$ cat config.mk
export PLATFORM = ihp-sg13g2
export DESIGN_NAME = ram_stream_reader
export DESIGN_NICKNAME = d
export VERILOG_FILES = /design/src/rtl/ode_ram_pkg.sv /design/src/rtl/ram_stream_fifo2.sv /design/src/rtl/ram_stream_reader.sv
export SDC_FILE = /design/constraint.sdc
export NUM_CORES = 1
export LEC_CHECK = 0
export ABC_AREA = 1
export BUFFER_PORTS_ARGS = -buffer_cell sg13g2_buf_2
export CORE_ASPECT_RATIO = 1.4
export CORE_MARGIN = 20
export CORE_UTILIZATION = 59
export DETAILED_ROUTE_END_ITERATION = 6
export PLACE_DENSITY = 0.88
export SLEW_MARGIN = 10
export SYNTH_ARGS = -nofsm -noshare
export SYNTH_HDL_FRONTEND = slang
export SYNTH_SLANG_ARGS = --single-unit
$ cat constraint.sdc
create_clock -name clk -period 3.78 [get_ports clk]
set_input_delay 0.567 -clock clk [delete_from_list [all_inputs] [get_ports clk]]
set_output_delay 0.567 -clock clk [all_outputs]
set_load 0.02 [all_outputs]
$ cat src/rtl/ode_ram_pkg.sv
// Shared definitions for the four-bank ODE RAM and its stream clients:
// word width, per-bank address widths and heights, and the reader FSM states.
package ode_ram_pkg;

    localparam int unsigned DATA_WIDTH        = 64;

    localparam int unsigned BANK1_ADDR_WIDTH  = 10;
    localparam int unsigned BANK2_ADDR_WIDTH  = 12;
    localparam int unsigned BANK3_ADDR_WIDTH  = 12;
    localparam int unsigned BANK4_ADDR_WIDTH  = 7;

    localparam int unsigned BANK1_HEIGHT      = 918;
    localparam int unsigned BANK2_HEIGHT      = 2500;
    localparam int unsigned BANK3_HEIGHT      = 2500;
    localparam int unsigned BANK4_HEIGHT      = 69;

    typedef enum logic [1:0] {
        IDLE,
        RUN,
        FINISH
    } stream_state_t;

endpackage

$ cat src/rtl/ram_stream_fifo2.sv
// Two-entry synchronous FIFO used as the skid buffer behind the RAM read port.
// Pop requests on an empty FIFO are ignored; the head word is always visible.
module ram_stream_fifo2 #(
    parameter int unsigned WIDTH = 64
) (
    input  logic             clk,
    input  logic             rst_n,
    input  logic             i_push,
    input  logic             i_pop,
    input  logic [WIDTH-1:0] i_data,
    output logic [WIDTH-1:0] o_data,
    output logic             o_full,
    output logic             o_empty,
    output logic [1:0]       o_count
);

    logic [WIDTH-1:0] r_mem [2];
    logic             r_wr_ptr;
    logic             r_rd_ptr;
    logic [1:0]       r_count;
    logic             w_pop;

    assign w_pop   = i_pop && (r_count != 2'd0);
    assign o_data  = r_mem[r_rd_ptr];
    assign o_full  = (r_count == 2'd2);
    assign o_empty = (r_count == 2'd0);
    assign o_count = r_count;

    // Storage, pointers and occupancy; simultaneous push and pop keep the count.
    always_ff @(posedge clk or negedge rst_n) begin
        if (!rst_n) begin
            for (int unsigned i = 0; i < 2; i++) begin
                r_mem[i] <= '0;
            end
            r_wr_ptr <= 1'b0;
            r_rd_ptr <= 1'b0;
            r_count  <= 2'd0;
        end else begin
            if (i_push) begin
                r_mem[r_wr_ptr] <= i_data;
                r_wr_ptr        <= ~r_wr_ptr;
            end
            if (w_pop) begin
                r_rd_ptr <= ~r_rd_ptr;
            end
            case ({i_push, w_pop})
                2'b10:   r_count <= r_count + 2'd1;
                2'b01:   r_count <= r_count - 2'd1;
                default: r_count <= r_count;
            endcase
        end
    end

endmodule

$ cat src/rtl/ram_stream_reader.sv
// Read-side stream client for one ODE RAM bank. On start it reads `count`
// sequential words from `base_addr` (wrapping) and streams them out over a
// valid/ready interface through a 2-entry skid buffer.
// Optional: define RAM_STREAM_CHECKSUM_EN to add the XOR `checksum` output.
module ram_stream_reader #(
    parameter int unsigned DATA_WIDTH    = ode_ram_pkg::DATA_WIDTH,
    parameter int unsigned ADDRESS_WIDTH = ode_ram_pkg::BANK1_ADDR_WIDTH,
    parameter int unsigned COUNT_WIDTH   = 12
) (
    input  logic                     clk,
    input  logic                     rst_n,
    input  logic                     start,
    input  logic [ADDRESS_WIDTH-1:0] base_addr,
    input  logic [COUNT_WIDTH-1:0]   count,
    output logic                     busy,
    output logic                     done,
    output logic [ADDRESS_WIDTH-1:0] ram_address,
    output logic                     ram_wr,
    output logic [DATA_WIDTH-1:0]    ram_data_write,
    input  logic [DATA_WIDTH-1:0]    ram_data_read,
    output logic [DATA_WIDTH-1:0]    out_data,
    output logic                     out_valid,
    input  logic                     out_ready
`ifdef RAM_STREAM_CHECKSUM_EN
   ,output logic [DATA_WIDTH-1:0]    checksum
`endif
);

    import ode_ram_pkg::*;

    stream_state_t            r_state;
    stream_state_t            w_state_next;
    logic [ADDRESS_WIDTH-1:0] r_base;
    logic [COUNT_WIDTH-1:0]   r_count;
    logic [COUNT_WIDTH-1:0]   r_issued;
    logic                     r_issue_q;
    logic [ADDRESS_WIDTH-1:0] r_addr;

    logic                     w_issue;
    logic [ADDRESS_WIDTH-1:0] w_issue_addr;
    logic                     w_accept_start;
    logic                     w_pop;
    logic [1:0]               w_fifo_count;
    logic                     w_fifo_empty;
    logic                     w_fifo_full;
    logic [2:0]               w_occupancy;

    assign w_accept_start = start && (r_state == IDLE);
    assign w_pop          = out_ready && !w_fifo_empty;
    // Words buffered plus in flight, after this cycle's pop.
    assign w_occupancy    = {1'b0, w_fifo_count} + {2'b00, r_issue_q} - {2'b00, w_pop};

    assign busy           = (r_state != IDLE);
    assign done           = (r_state == FINISH);
    assign out_valid      = !w_fifo_empty;
    assign ram_wr         = 1'b0;
    assign ram_data_write = '0;
    // The first address is driven straight from base_addr in the start cycle so
    // that data lands in the FIFO in time for out_valid two cycles later.
    assign ram_address    = w_issue_addr;

    // Next-state, read-issue decision and presented RAM address.
    always_comb begin
        w_state_next = r_state;
        w_issue      = 1'b0;
        w_issue_addr = r_addr;
        case (r_state)
            IDLE: begin
                if (start) begin
                    if (count != '0) begin
                        w_state_next = RUN;
                        w_issue      = 1'b1;
                        w_issue_addr = base_addr;
                    end else begin
                        w_state_next = FINISH;
                    end
                end
            end
            RUN: begin
                if ((r_issued < r_count) && (w_occupancy < 3'd2)) begin
                    w_issue      = 1'b1;
                    w_issue_addr = r_base + ADDRESS_WIDTH'(r_issued);
                end
                if ((r_issued == r_count) && !r_issue_q && (w_fifo_count == 2'd1) && w_pop) begin
                    w_state_next = FINISH;
                end
            end
            FINISH: begin
                w_state_next = IDLE;
            end
            default: begin
                w_state_next = IDLE;
            end
        endcase
    end

    // FSM state, transfer parameters, issue counter and read pipeline flag.
    always_ff @(posedge clk or negedge rst_n) begin
        if (!rst_n) begin
            r_state   <= IDLE;
            r_base    <= '0;
            r_count   <= '0;
            r_issued  <= '0;
            r_issue_q <= 1'b0;
            r_addr    <= '0;
        end else begin
            r_state   <= w_state_next;
            r_issue_q <= w_issue;
            if (w_issue) begin
                r_addr <= w_issue_addr;
            end
            if (w_accept_start) begin
                r_base   <= base_addr;
                r_count  <= count;
                r_issued <= (count != '0) ? COUNT_WIDTH'(1) : '0;
            end else if (w_issue) begin
                r_issued <= r_issued + COUNT_WIDTH'(1);
            end
        end
    end

    ram_stream_fifo2 #(
        .WIDTH (DATA_WIDTH)
    ) u_fifo (
        .clk     (clk),
        .rst_n   (rst_n),
        .i_push  (r_issue_q),
        .i_pop   (out_ready),
        .i_data  (ram_data_read),
        .o_data  (out_data),
        .o_full  (w_fifo_full),
        .o_empty (w_fifo_empty),
        .o_count (w_fifo_count)
    );

    // The issue throttle guarantees a free slot for every returning read.
    a_fifo_no_overflow: assert property (@(posedge clk) disable iff (!rst_n)
        !(r_issue_q && w_fifo_full));

`ifdef RAM_STREAM_CHECKSUM_EN
    logic [DATA_WIDTH-1:0] r_checksum;

    assign checksum = r_checksum;

    // XOR of every accepted word; cleared when a new transfer is accepted.
    always_ff @(posedge clk or negedge rst_n) begin
        if (!rst_n) begin
            r_checksum <= '0;
        end else if (w_accept_start) begin
            r_checksum <= '0;
        end else if (out_valid && out_ready) begin
            r_checksum <= r_checksum ^ out_data;
        end
    end
`endif

endmodule
==> results of run 1 <==
==> worst paths after layout <==
| kind | startpoint | endpoint | slack [ps] | cells past startpoint |
|---|---|---|---|---|
| setup / recovery | r_issued[7] | ram_address[7] | 1170 | 14 |
| hold / removal | u_fifo.r_mem[41] | u_fifo.r_mem[41] | 290 | 2 |
| setup reg to reg | r_issued[6] | r_issued[7] | 1860 | 14 |
| hold reg to reg | u_fifo.r_mem[41] | u_fifo.r_mem[41] | 290 | 2 |
| max in group asynchronous | rst_n | u_fifo.r_mem[115] | 2330 | 5 |
| min in group asynchronous | rst_n | r_base[3] | 430 | 1 |
==> area by class of cell <==
| cell class | count | area, sq um | share of cell area (%) |
|---|---|---|---|
| Sequential cell | 179 | 8770 | 45.4 |
| Timing Repair Buffer | 258 | 2170 | 11.3 |
| Multi-Input combinational cell | 578 | 5690 | 29.5 |
| Inverter | 113 | 635 | 3.29 |
| Clock buffer | 49 | 1500 | 7.79 |
| Clock inverter | 13 | 70.8 | 0.366 |
| Tie cell | 65 | 472 | 2.44 |
==> synth_stat cells <==
library cell / n / area (sq um)
a22oi_1: 13 / 141
buf_16: 1 / 45.4
inv_2: 1 / 7.26
nand3_1: 11 / 99.8
nand2_2: 12 / 131
a21oi_1: 29 / 263
buf_8: 6 / 142
inv_4: 1 / 10.9
nor2_2: 6 / 65.3
inv_8: 1 / 18.1
nor3_1: 12 / 109
a21o_1: 1 / 12.7
mux2_1: 75 / 1360
tielo: 1 / 7.26
inv_1: 110 / 599
nand4_1: 1 / 10.9
buf_1: 105 / 762
or2_1: 1 / 9.07
nand2b_1: 5 / 45.4
nor4_1: 4 / 43.5
nor2b_1: 5 / 45.4
dfrbpq_1: 179 / 8770
buf_4: 3 / 43.5
xnor2_1: 7 / 102
nand3b_1: 2 / 25.4
xor2_1: 7 / 102
nand2_1: 187 / 1360
a221oi_1: 1 / 14.5
nor2_1: 30 / 218
o21ai_1: 169 / 1530
==> metrics by stage <==
stage | cells | power, uW | util (%) | hold WS [ps] | area [sq um]
after floorplan | 1050 | 6030 | - | 264 | 16600
after global placement | 1193 | 6860 | 67.4 | 273 | 17700
after detailed placement | 1193 | 6970 | 67.4 | 280 | 17700
after CTS | 1255 | 8960 | 73.4 | 290 | 19300
after global routing | 1255 | 9390 | 73.4 | 299 | 19300
final | 1255 | 8970 | 73.4 | 288 | 19300
==> where the power goes <==
group,internal (uW),switching (uW)
logic,1170,1750
clock network,1270,630
registers,3800,351
total,6240,2730
==> registers in the layout (all words and copies together), names as in the netlist <==
signal           cells
r_addr              10
u_fifo.o_count       2
r_count             12
r_issued            12
r_state              2
r_base              10
u_fifo.r_wr_ptr      1
u_fifo.r_rd_ptr      1
r_issue_q            1
u_fifo.r_mem       128
==> kinds of logic after synthesis <==
group | share of synthesized area (%)
xor+xnor | 1.26
compound gates | 12.2
flops | 54.5
buf+inv | 10.1
simple gates | 13.4
mux | 8.46
other cells | 0.0451
==> worst max-delay path: stages, from the launching register on <==
cell and delay [ps]:
dfrbpq_1 230, nand2_1 70, o21ai_1 80, nor3_1 140
nand3b_1 110, a21oi_1 90, o21ai_1 70, o21ai_1 50
nand2_1 90, nand2_2 80, buf_1 190, inv_2 140
o21ai_1 150, o21ai_1 80, buf_2 110
==> per-layer routing <==
layer,GRT usage (%),up-vias,share of wire (%)
Metal1,-,3762,-
Metal4,0.338,0,4.5
Metal5,0,-,0
Metal2,29.9,3612,54
Metal3,16.2,292,41
==> flow_summary_export.csv, run 1 <==
group,metric,value,unit
run_status,status,"complete, but fails checks",
run_status,violations,"max-fanout violations",
min_path,hold_class,"register to register",
detailed_routing,vias,7666,
job,drv_cap,0,
global_routing,antenna_found_initial,0,
die,fp.coreArea,26300,sq um
detailed_routing,post-route-drc-count,0,
detailed_routing,metal3WireLength,14800,um
synth,synth_seq_cells,179,
timing,setup_viol,0,
pwr,powerDensity,465,nW/um^2
detailed_routing,wl_metal2,19300,um
layout,final_cell_mix,"187 x nand2_1, 179 x dfrbpq_1, 169 x o21ai_1",
timing,period_share,68.9,%
synth,syn_area,16100,sq um
cts,ctsResizeCount,0,
global_routing,grt_pass1_vias,7613,
timing,skew,18.9,ps
synth,synth_cells,986,
layout,n_fill_cell,1116,
detailed_routing,wire_per_inst,28.5,um
global_routing,grt_pass1_wl,54500,um
timing,fmax,384,MHz
critical_path,crit_type,"register to output pin",
die,std_cell_rows,50,
detailed_routing,drt_iter0_drc,478,
timing,tightest_slew,270,ps
global_routing,track_usage,11.3,%
layout,layout.nets,1334,
cts,cts_setup_buffers,0,
cts,cts_tree,"built",
synth,syn_area_per_cell,16.3,sq um
critical_path,crit_path_start_kind,"register",
timing,setup_tns,0,ps
cts,clk_path_buf_depth,3,
die,io-pin-count,232,
cts,cts_buffers,49,
global_routing,grt_max_degree,17,
cts,clk_pin_slew_worst_paths,30,ps
place,hpwl,25700,um
die,die_h,235,um
synth,synth_cell_types,30,
detailed_routing,wl_metal4,1620,um
cts,clock_sinks,179,
layout,syn_to_final_growth,20.0,%
die,initial_core_util,61.2,%
timing,fanout_violations,1,
critical_path,cp.required,3210,ps
detailed_routing,firstDrtPassIters,4,
synth,seq_area_frac_synth,54.5,%
place,place_congestion,0.600,
timing,slew_headroom,89.2,%
timing,fin_ws,1170,ps
layout,final_common_cell,"nand2_1",
place,port_buffers,166,
timing,rsz0062_at_grt,"false",
pwr,leakage,0.586,uW
critical_path,crit_arrival,2040,ps
detailed_routing,via_per_inst,6.11,
cts,cts-root-buf,"buf_8",
place,dp_slack,1440,ps
timing,slew_violations,0,
global_routing,gr-total-overflow,0,
die,taps,0,
pwr,ir_drop,13.0,mV
critical_path,worstPathMaxFanout,8,
detailed_routing,routed_wl,35700,um
cts,clkLatencyLatePin,370,ps
timing,hold_viol_final,0,
die,die_area,42300,sq um
detailed_routing,ant_nets,0,
die,dieWidth,180,um
layout,diodes,0,
cts,h-tree-depth,5,
critical_path,end_kind,"output pin",
cts,cts_hold_buf,0,
layout,drive_above_1_share,18.8,%
synth,synth-warning-count,1,
timing,min_period,2610,ps
(Power assumes the default switching activity.)
==> run 2, diff against run 1 <==
--- a/config.mk
+++ b/config.mk
@@ -9,9 +9,9 @@
 export BUFFER_PORTS_ARGS = -buffer_cell sg13g2_buf_2
 export CORE_ASPECT_RATIO = 1.4
 export CORE_MARGIN = 20
-export CORE_UTILIZATION = 59
+export CORE_UTILIZATION = 54
 export DETAILED_ROUTE_END_ITERATION = 6
-export PLACE_DENSITY = 0.88
+export PLACE_DENSITY = 0.82
 export SLEW_MARGIN = 10
 export SYNTH_ARGS = -nofsm -noshare
 export SYNTH_HDL_FRONTEND = slang
==> constraint.sdc (replaced) <==
create_clock -name clk -period 2.5 [get_ports clk]
set_input_delay 0.375 -clock clk [delete_from_list [all_inputs] [get_ports clk]]
set_output_delay 0.375 -clock clk [all_outputs]
set_load 0.02 [all_outputs]
==> run 2 against run 1 <==
- the flow still finishes with violations (max-fanout violations)
- critical path type unchanged
- worst setup slack lost 1000 ps
- clock power increased by 50%
- largest cell class unchanged
- die area rose by 7.4%
- sequential share of layout area fell by 0.19 points
- combinational power up 50%
- highest routed layer unchanged
- design area up 0.41%
- clock skew down 9.8 ps
==> flow_summary_export.csv, run 2 (synthesized netlist as in run 1, its figures left out) <==
group,metric,value,unit
run_status,status,"complete, but fails checks",
run_status,violations,"max-fanout violations",
global_routing,gr-total-overflow,0,
cts,cts-root-buf,"buf_8",
critical_path,crit_path_start_kind,"register",
detailed_routing,wl_metal4,1120,um
timing,fin_ws,141,ps
detailed_routing,drt_iter0_drc,374,
pwr,leakage,0.758,uW
layout,finish.utilization,66.6,%
critical_path,end_kind,"output pin",
min_path,hold_depth,3,
critical_path,r2r_end,"r_issued[10]",
cts,cts_tree,"built",
place,port_buffers,166,
detailed_routing,wl_metal2,18000,um
die,fp.coreArea,29100,sq um
detailed_routing,ant_nets,0,
layout,final_cell_mix,"187 x nand2_1, 179 x dfrbpq_1, 170 x buf_2",
layout,syn_to_final_growth,20.5,%
layout,largest_reg_flops,128,
pwr,p_sw,3990,uW
die,std_cell_rows,53,
detailed_routing,routed_wl,33500,um
die,die_area,45400,sq um
layout,diodes,0,
global_routing,antenna_found_initial,0,
pwr,pwr-share-seq,46.4,%
pwr,ir_drop,11.4,mV
timing,slew_violations,0,
timing,fanout_violations,1,
timing,rsz0062_at_grt,"false",
detailed_routing,metal3WireLength,14300,um
timing,slew_headroom,85.3,%
critical_path,reg2reg_depth,15,
detailed_routing,firstDrtPassIters,4,
job,drv_cap,0,
critical_path,cp.required,2120,ps
global_routing,track_usage,9.80,%
place,hpwl,25300,um
timing,period_share,94.4,%
place,dp_slack,450,ps
global_routing,grt_max_degree,17,
detailed_routing,via_per_inst,5.81,
critical_path,r2r-start,"r_issued[10]",
critical_path,critical_path.startpoint,"r_issued[10]",
timing,setup_tns,0,ps
detailed_routing,vias,7342,
pwr,power.internal,9460,uW
cts,clk_path_buf_depth,3,
min_path,min_from,"base_addr[0]",
min_path,whs_endpoint,"r_base[0]",
pwr,combPwrFrac,32.5,%
timing,tightest_slew,370,ps
cts,h-tree-depth,5,
global_routing,grt_pass1_wl,51000,um
die,die_h,244,um
die,taps,0,
critical_path,crit_type,"register to output pin",
critical_path,rrSetupSlack,530,ps
critical_path,worstPathMaxFanout,8,
layout,regArea,8770,sq um
cts,clk_pin_slew_worst_paths,30,ps
pwr,clkPwrFrac,21.2,%
min_path,hold_class,"primary input to register",
timing,setup_viol,0,
layout,n_fill_cell,1336,
layout,layout.nets,1343,
layout,drive_above_1_share,19.1,%
critical_path,crit_arrival,1980,ps
layout,regMostFlops,"u_fifo.r_mem",
detailed_routing,post-route-drc-count,0,
layout,multi_input_area,5700,sq um
die,dieWidth,186,um
pwr,powerDensity,694,nW/um^2
detailed_routing,wire_per_inst,26.5,um
cts,clock_sinks,179,
place,place_congestion,0.577,
timing,skew,9.07,ps
die,io-pin-count,232,
timing,fmax,424,MHz
global_routing,grt_pass1_vias,7468,
timing,min_period,2360,ps
timing,hold_viol_final,0,
layout,reg_top3,"u_fifo.r_mem: 128 flops, r_count: 12 flops, r_issued: 12 flops",
layout,final_common_cell,"nand2_1",
cts,clkLatencyLatePin,370,ps
cts,cts_buffers,49,
die,initial_core_util,55.2,%
pwr,swShare,29.7,%
==> run 2: worst max-delay path, stage by stage (launching register included) <==
cell and delay [ps]:
dfrbpq_1 200, inv_1 80, a22oi_1 120, nand2_1 80, nor3_1 120, nand4_1 200
inv_1 80, a221oi_1 90, nand2_2 80, buf_2 120, inv_2 100, o21ai_1 140
o21ai_1 90, buf_2 110
==> run 2: final cells by class <==
class | count | share of cell area, %
multi-input cells | 578 | 29.4
flip-flops and latches | 179 | 45.2
inverters | 113 | 3.27
repair buffers | 267 | 11.6
clock inverters | 13 | 0.365
clock buffers | 49 | 7.76
tie cells | 65 | 2.43
==> run 2: metal layers <==
metal	GRT usage (%)	vias up	part of all wire, %
Metal2	25.5	3396	54
Metal4	0.307	0	3.3
Metal5	0	-	0
Metal1	-	3771	-
Metal3	14.6	175	43
==> run 2: what timing repair did <==
action,4_1_cts,5_1_grt
gates resized for setup,0,2
endpoints found under the hold margin,0,0
hold buffers,0,0
endpoints found under the setup margin,0,8
setup buffers,0,6
==> run 2: power groups by stage <==
stage | registers, uW | logic (uW) | clock network, uW
finish | 6240 | 4370 | 2850
global route | 6330 | 4800 | 2990
CTS | 6230 | 4350 | 2870
detailed placement | 6250 | 4280 | 0
global placement | 6220 | 4180 | 0
floorplan | 6080 | 3030 | 0
==> run 2: worst max path at each step <==
stage                      to  slack (ps)  depth (start not counted)
6_report       ram_address[7]         140                         13
5_1_grt        ram_address[5]          30                         14
4_1_cts        ram_address[7]          60                         13
3_5_place_dp   ram_address[4]         450                          9
3_3_place_gp   ram_address[0]         480                          8
2_1_floorplan  ram_address[9]         820                         16
==> run 2: stage by stage <==
step / instance area (sq um) / hold slack (ps) / cells / power, uW
6_report: 19400 / 191 / 1264 / 13500
2_1_floorplan: 16600 / 264 / 1050 / 9120
3_3_place_gp: 17800 / 276 / 1196 / 10400
3_5_place_dp: 17800 / 281 / 1196 / 10500
5_1_grt: 19400 / 161 / 1264 / 14100
4_1_cts: 19300 / 168 / 1258 / 13500
==> run 3, diff against run 2 <==
--- a/config.mk
+++ b/config.mk
@@ -9,10 +9,11 @@
 export BUFFER_PORTS_ARGS = -buffer_cell sg13g2_buf_2
 export CORE_ASPECT_RATIO = 1.4
 export CORE_MARGIN = 20
-export CORE_UTILIZATION = 54
+export CORE_UTILIZATION = 55
 export DETAILED_ROUTE_END_ITERATION = 6
 export PLACE_DENSITY = 0.82
 export SLEW_MARGIN = 10
 export SYNTH_ARGS = -nofsm -noshare
 export SYNTH_HDL_FRONTEND = slang
+export SYNTH_HIERARCHICAL = 1
 export SYNTH_SLANG_ARGS = --single-unit
==> run 3 against run 2 <==
- the flow still finishes with violations (max-fanout violations)
- sequential power is essentially flat
- sequential cell count is the same
- synthesized cell count shrank 1.6%
- cell count shrank 1.4%
- via count shrank 0.67%
- die area grew 1.3%
- sequential share of layout area grew 0.068 points
- core utilization shrank 0.54 points
- global-route usage shrank 0.31 points
- first-iteration DRC count shrank 0.27%
- critical path type unchanged
- critical endpoint is now ram_address[5]
==> flow_summary_export.csv, run 3 <==
group,metric,value,unit
critical_path,crit_type,"register to output pin",
detailed_routing,wire_per_inst,26.7,um
critical_path,r2r-start,"u_fifo/o_count[0]",
critical_path,cp.required,2120,ps
detailed_routing,routed_wl,33200,um
pwr,powerDensity,698,nW/um^2
global_routing,gr-total-overflow,0,
critical_path,worst-path-buf-inv,3,
place,place_inst,1184,
layout,regArea,8770,sq um
run_status,status,"complete, but fails checks",
timing,slew_violations,0,
min_path,whs_endpoint,"r_count[10]",
critical_path,worstPathMaxFanout,7,
layout,reg_top3,"u_fifo/r_mem: 128 flops, r_count: 12 flops, r_issued: 12 flops",
detailed_routing,via_per_inst,5.85,
layout,drive_above_1_share,19.6,%
cts,cts-root-buf,"buf_8",
layout,layout.nets,1325,
critical_path,cp_top_family,"simple AND/OR/NAND/NOR gates",
die,initial_core_util,56.7,%
detailed_routing,ant_nets,0,
min_path,min_from,"count[10]",
run_status,violations,"max-fanout violations",
timing,slew_headroom,88.7,%
timing,period_share,93.2,%
critical_path,cp_slowest_cell,"dfrbpq_1",
timing,tightest_slew,284,ps
global_routing,grt_pass1_wl,50900,um
timing,setup_tns,0,ps
min_path,hold_class,"primary input to register",
critical_path,rrSetupSlack,590,ps
detailed_routing,post-route-drc-count,0,
job,drv_cap,0,
synth,synth_cells,970,
die,die_area,46000,sq um
timing,fanout_violations,1,
cts,clock_sinks,179,
layout,n_fill_cell,1378,
die,fp.coreArea,29300,sq um
detailed_routing,dr.max_layer_used,"Metal4",
detailed_routing,drt_iter0_drc,373,
place,place_congestion,0.610,
critical_path,end_kind,"output pin",
detailed_routing,vias,7293,
layout,regMostFlops,"u_fifo/r_mem",
critical_path,crit_path_start_kind,"register",
cts,cts_hold_buf,0,
global_routing,antenna_found_initial,0,
cts,cts_buffers,49,
critical_path,max_stage_delay,270,ps
cts,clkLatencyLatePin,380,ps
layout,fin_cells,1246,
layout,final_common_cell,"nand2_1",
critical_path,reg2reg_depth,12,
layout,largest_reg_flops,128,
global_routing,grt_pass1_vias,7483,
global_routing,track_usage,9.49,%
cts,h-tree-depth,5,
layout,multi_input_area,5760,sq um
detailed_routing,firstDrtPassIters,5,
pwr,ir_drop,7.65,mV
pwr,leakage,0.766,uW
critical_path,crit_chain,"nor2_2 -> nor3_2 -> nand2b_2 -> xnor2_1 -> nor4_2 -> nand2_2 -> inv_1 -> buf_1 -> a21oi_1 -> o21ai_1 -> nand3_1 -> buf_2",
die,dieWidth,187,um
die,die_h,246,um
synth,syn_area,16600,sq um
timing,setup_viol,0,
place,port_buffers,166,
die,taps,0,
synth,synth-warning-count,4,
global_routing,grt_max_degree,17,
critical_path,r2r_end,"r_issued[5]",
timing,rsz0062_at_grt,"false",
die,io-pin-count,232,
layout,diodes,0,
min_path,hold_depth,3,
place,hpwl,25500,um
layout,syn_to_final_growth,16.3,%
timing,skew,17.8,ps
synth,syn_area_per_cell,17.2,sq um
die,std_cell_rows,53,
cts,ctsResizeCount,0,
detailed_routing,wl_metal4,830,um
cts,clk_pin_slew_worst_paths,30,ps
detailed_routing,metal3WireLength,14600,um
critical_path,crit_arrival,1950,ps
cts,clk_path_buf_depth,3,
timing,min_period,2330,ps
cts,cts_tree,"built",
detailed_routing,wl_metal2,17800,um
layout,final_cell_mix,"190 x nand2_1, 179 x dfrbpq_1, 170 x buf_2",
timing,fmax,429,MHz
timing,hold_viol_final,0,
cts,cts_setup_buffers,0,
[run 3: cell count changes in the layout (fill, tap and decap cells not counted), sizes merged, moves of 3 or more]
| cell | previous run | this run |
|---|---|---|
| a21oi | 29 | 19 |
| inv | 126 | 121 |
| nand3 | 11 | 15 |
| o21ai | 169 | 158 |
| buf | 316 | 309 |
| a221oi | 1 | 4 |
| nor2 | 36 | 27 |
| a21o | 1 | 6 |
| nand2b | 5 | 10 |
[run 3: how the worst max path moves through the flow]
stage / start / endpoint / slack [ps] / depth (start not counted)
CTS: u_fifo/o_count[0] / ram_address[5] / 170 / 12
global route: r_count[10] / ram_address[6] / 30 / 15
floorplan: out_ready / ram_address[5] / 720 / 11
finish: u_fifo/o_count[0] / ram_address[5] / 170 / 12
global placement: out_ready / ram_address[5] / 480 / 13
detailed placement: out_ready / ram_address[5] / 480 / 13
[run 3: cell type report]
type,count,area share [%]
sequential,179,45.3
clock buffer,49,7.77
multi-input combinational,572,29.7
timing repair buffer,260,11.3
inverter,108,3.07
clock inverter,13,0.365
tie,65,2.44
[run 3: metal layers]
metal   track usage, %  up-vias
Metal5               0        -
Metal4           0.123        0
Metal3            14.5      144
Metal2            24.2     3421
Metal1               -     3728
[run 3: tightest hold or removal path, cell delays in order]
cell and delay, ps:
buf_2 60, nand2_1 40, o21ai_1 40
[run 3: report_power, final]
part           switching (uW)  internal, uW
clock                     910          1910
combinational            2590          1850
sequential                502          5750
total                    4010          9510
[run 3: metrics by stage]
stage / setup slack, ps / hold WS, ps / utilization (%) / cell area [sq um] / total power, uW
floorplan: 724 / 266 / - / 17100 / 9610
global placement: 483 / 276 / 60.6 / 17800 / 10500
detailed placement: 479 / 280 / 60.6 / 17800 / 10700
CTS: 165 / 164 / 66.0 / 19400 / 13600
global route: 27.5 / 127 / 66.0 / 19400 / 14200
finish: 171 / 183 / 66.0 / 19400 / 13500
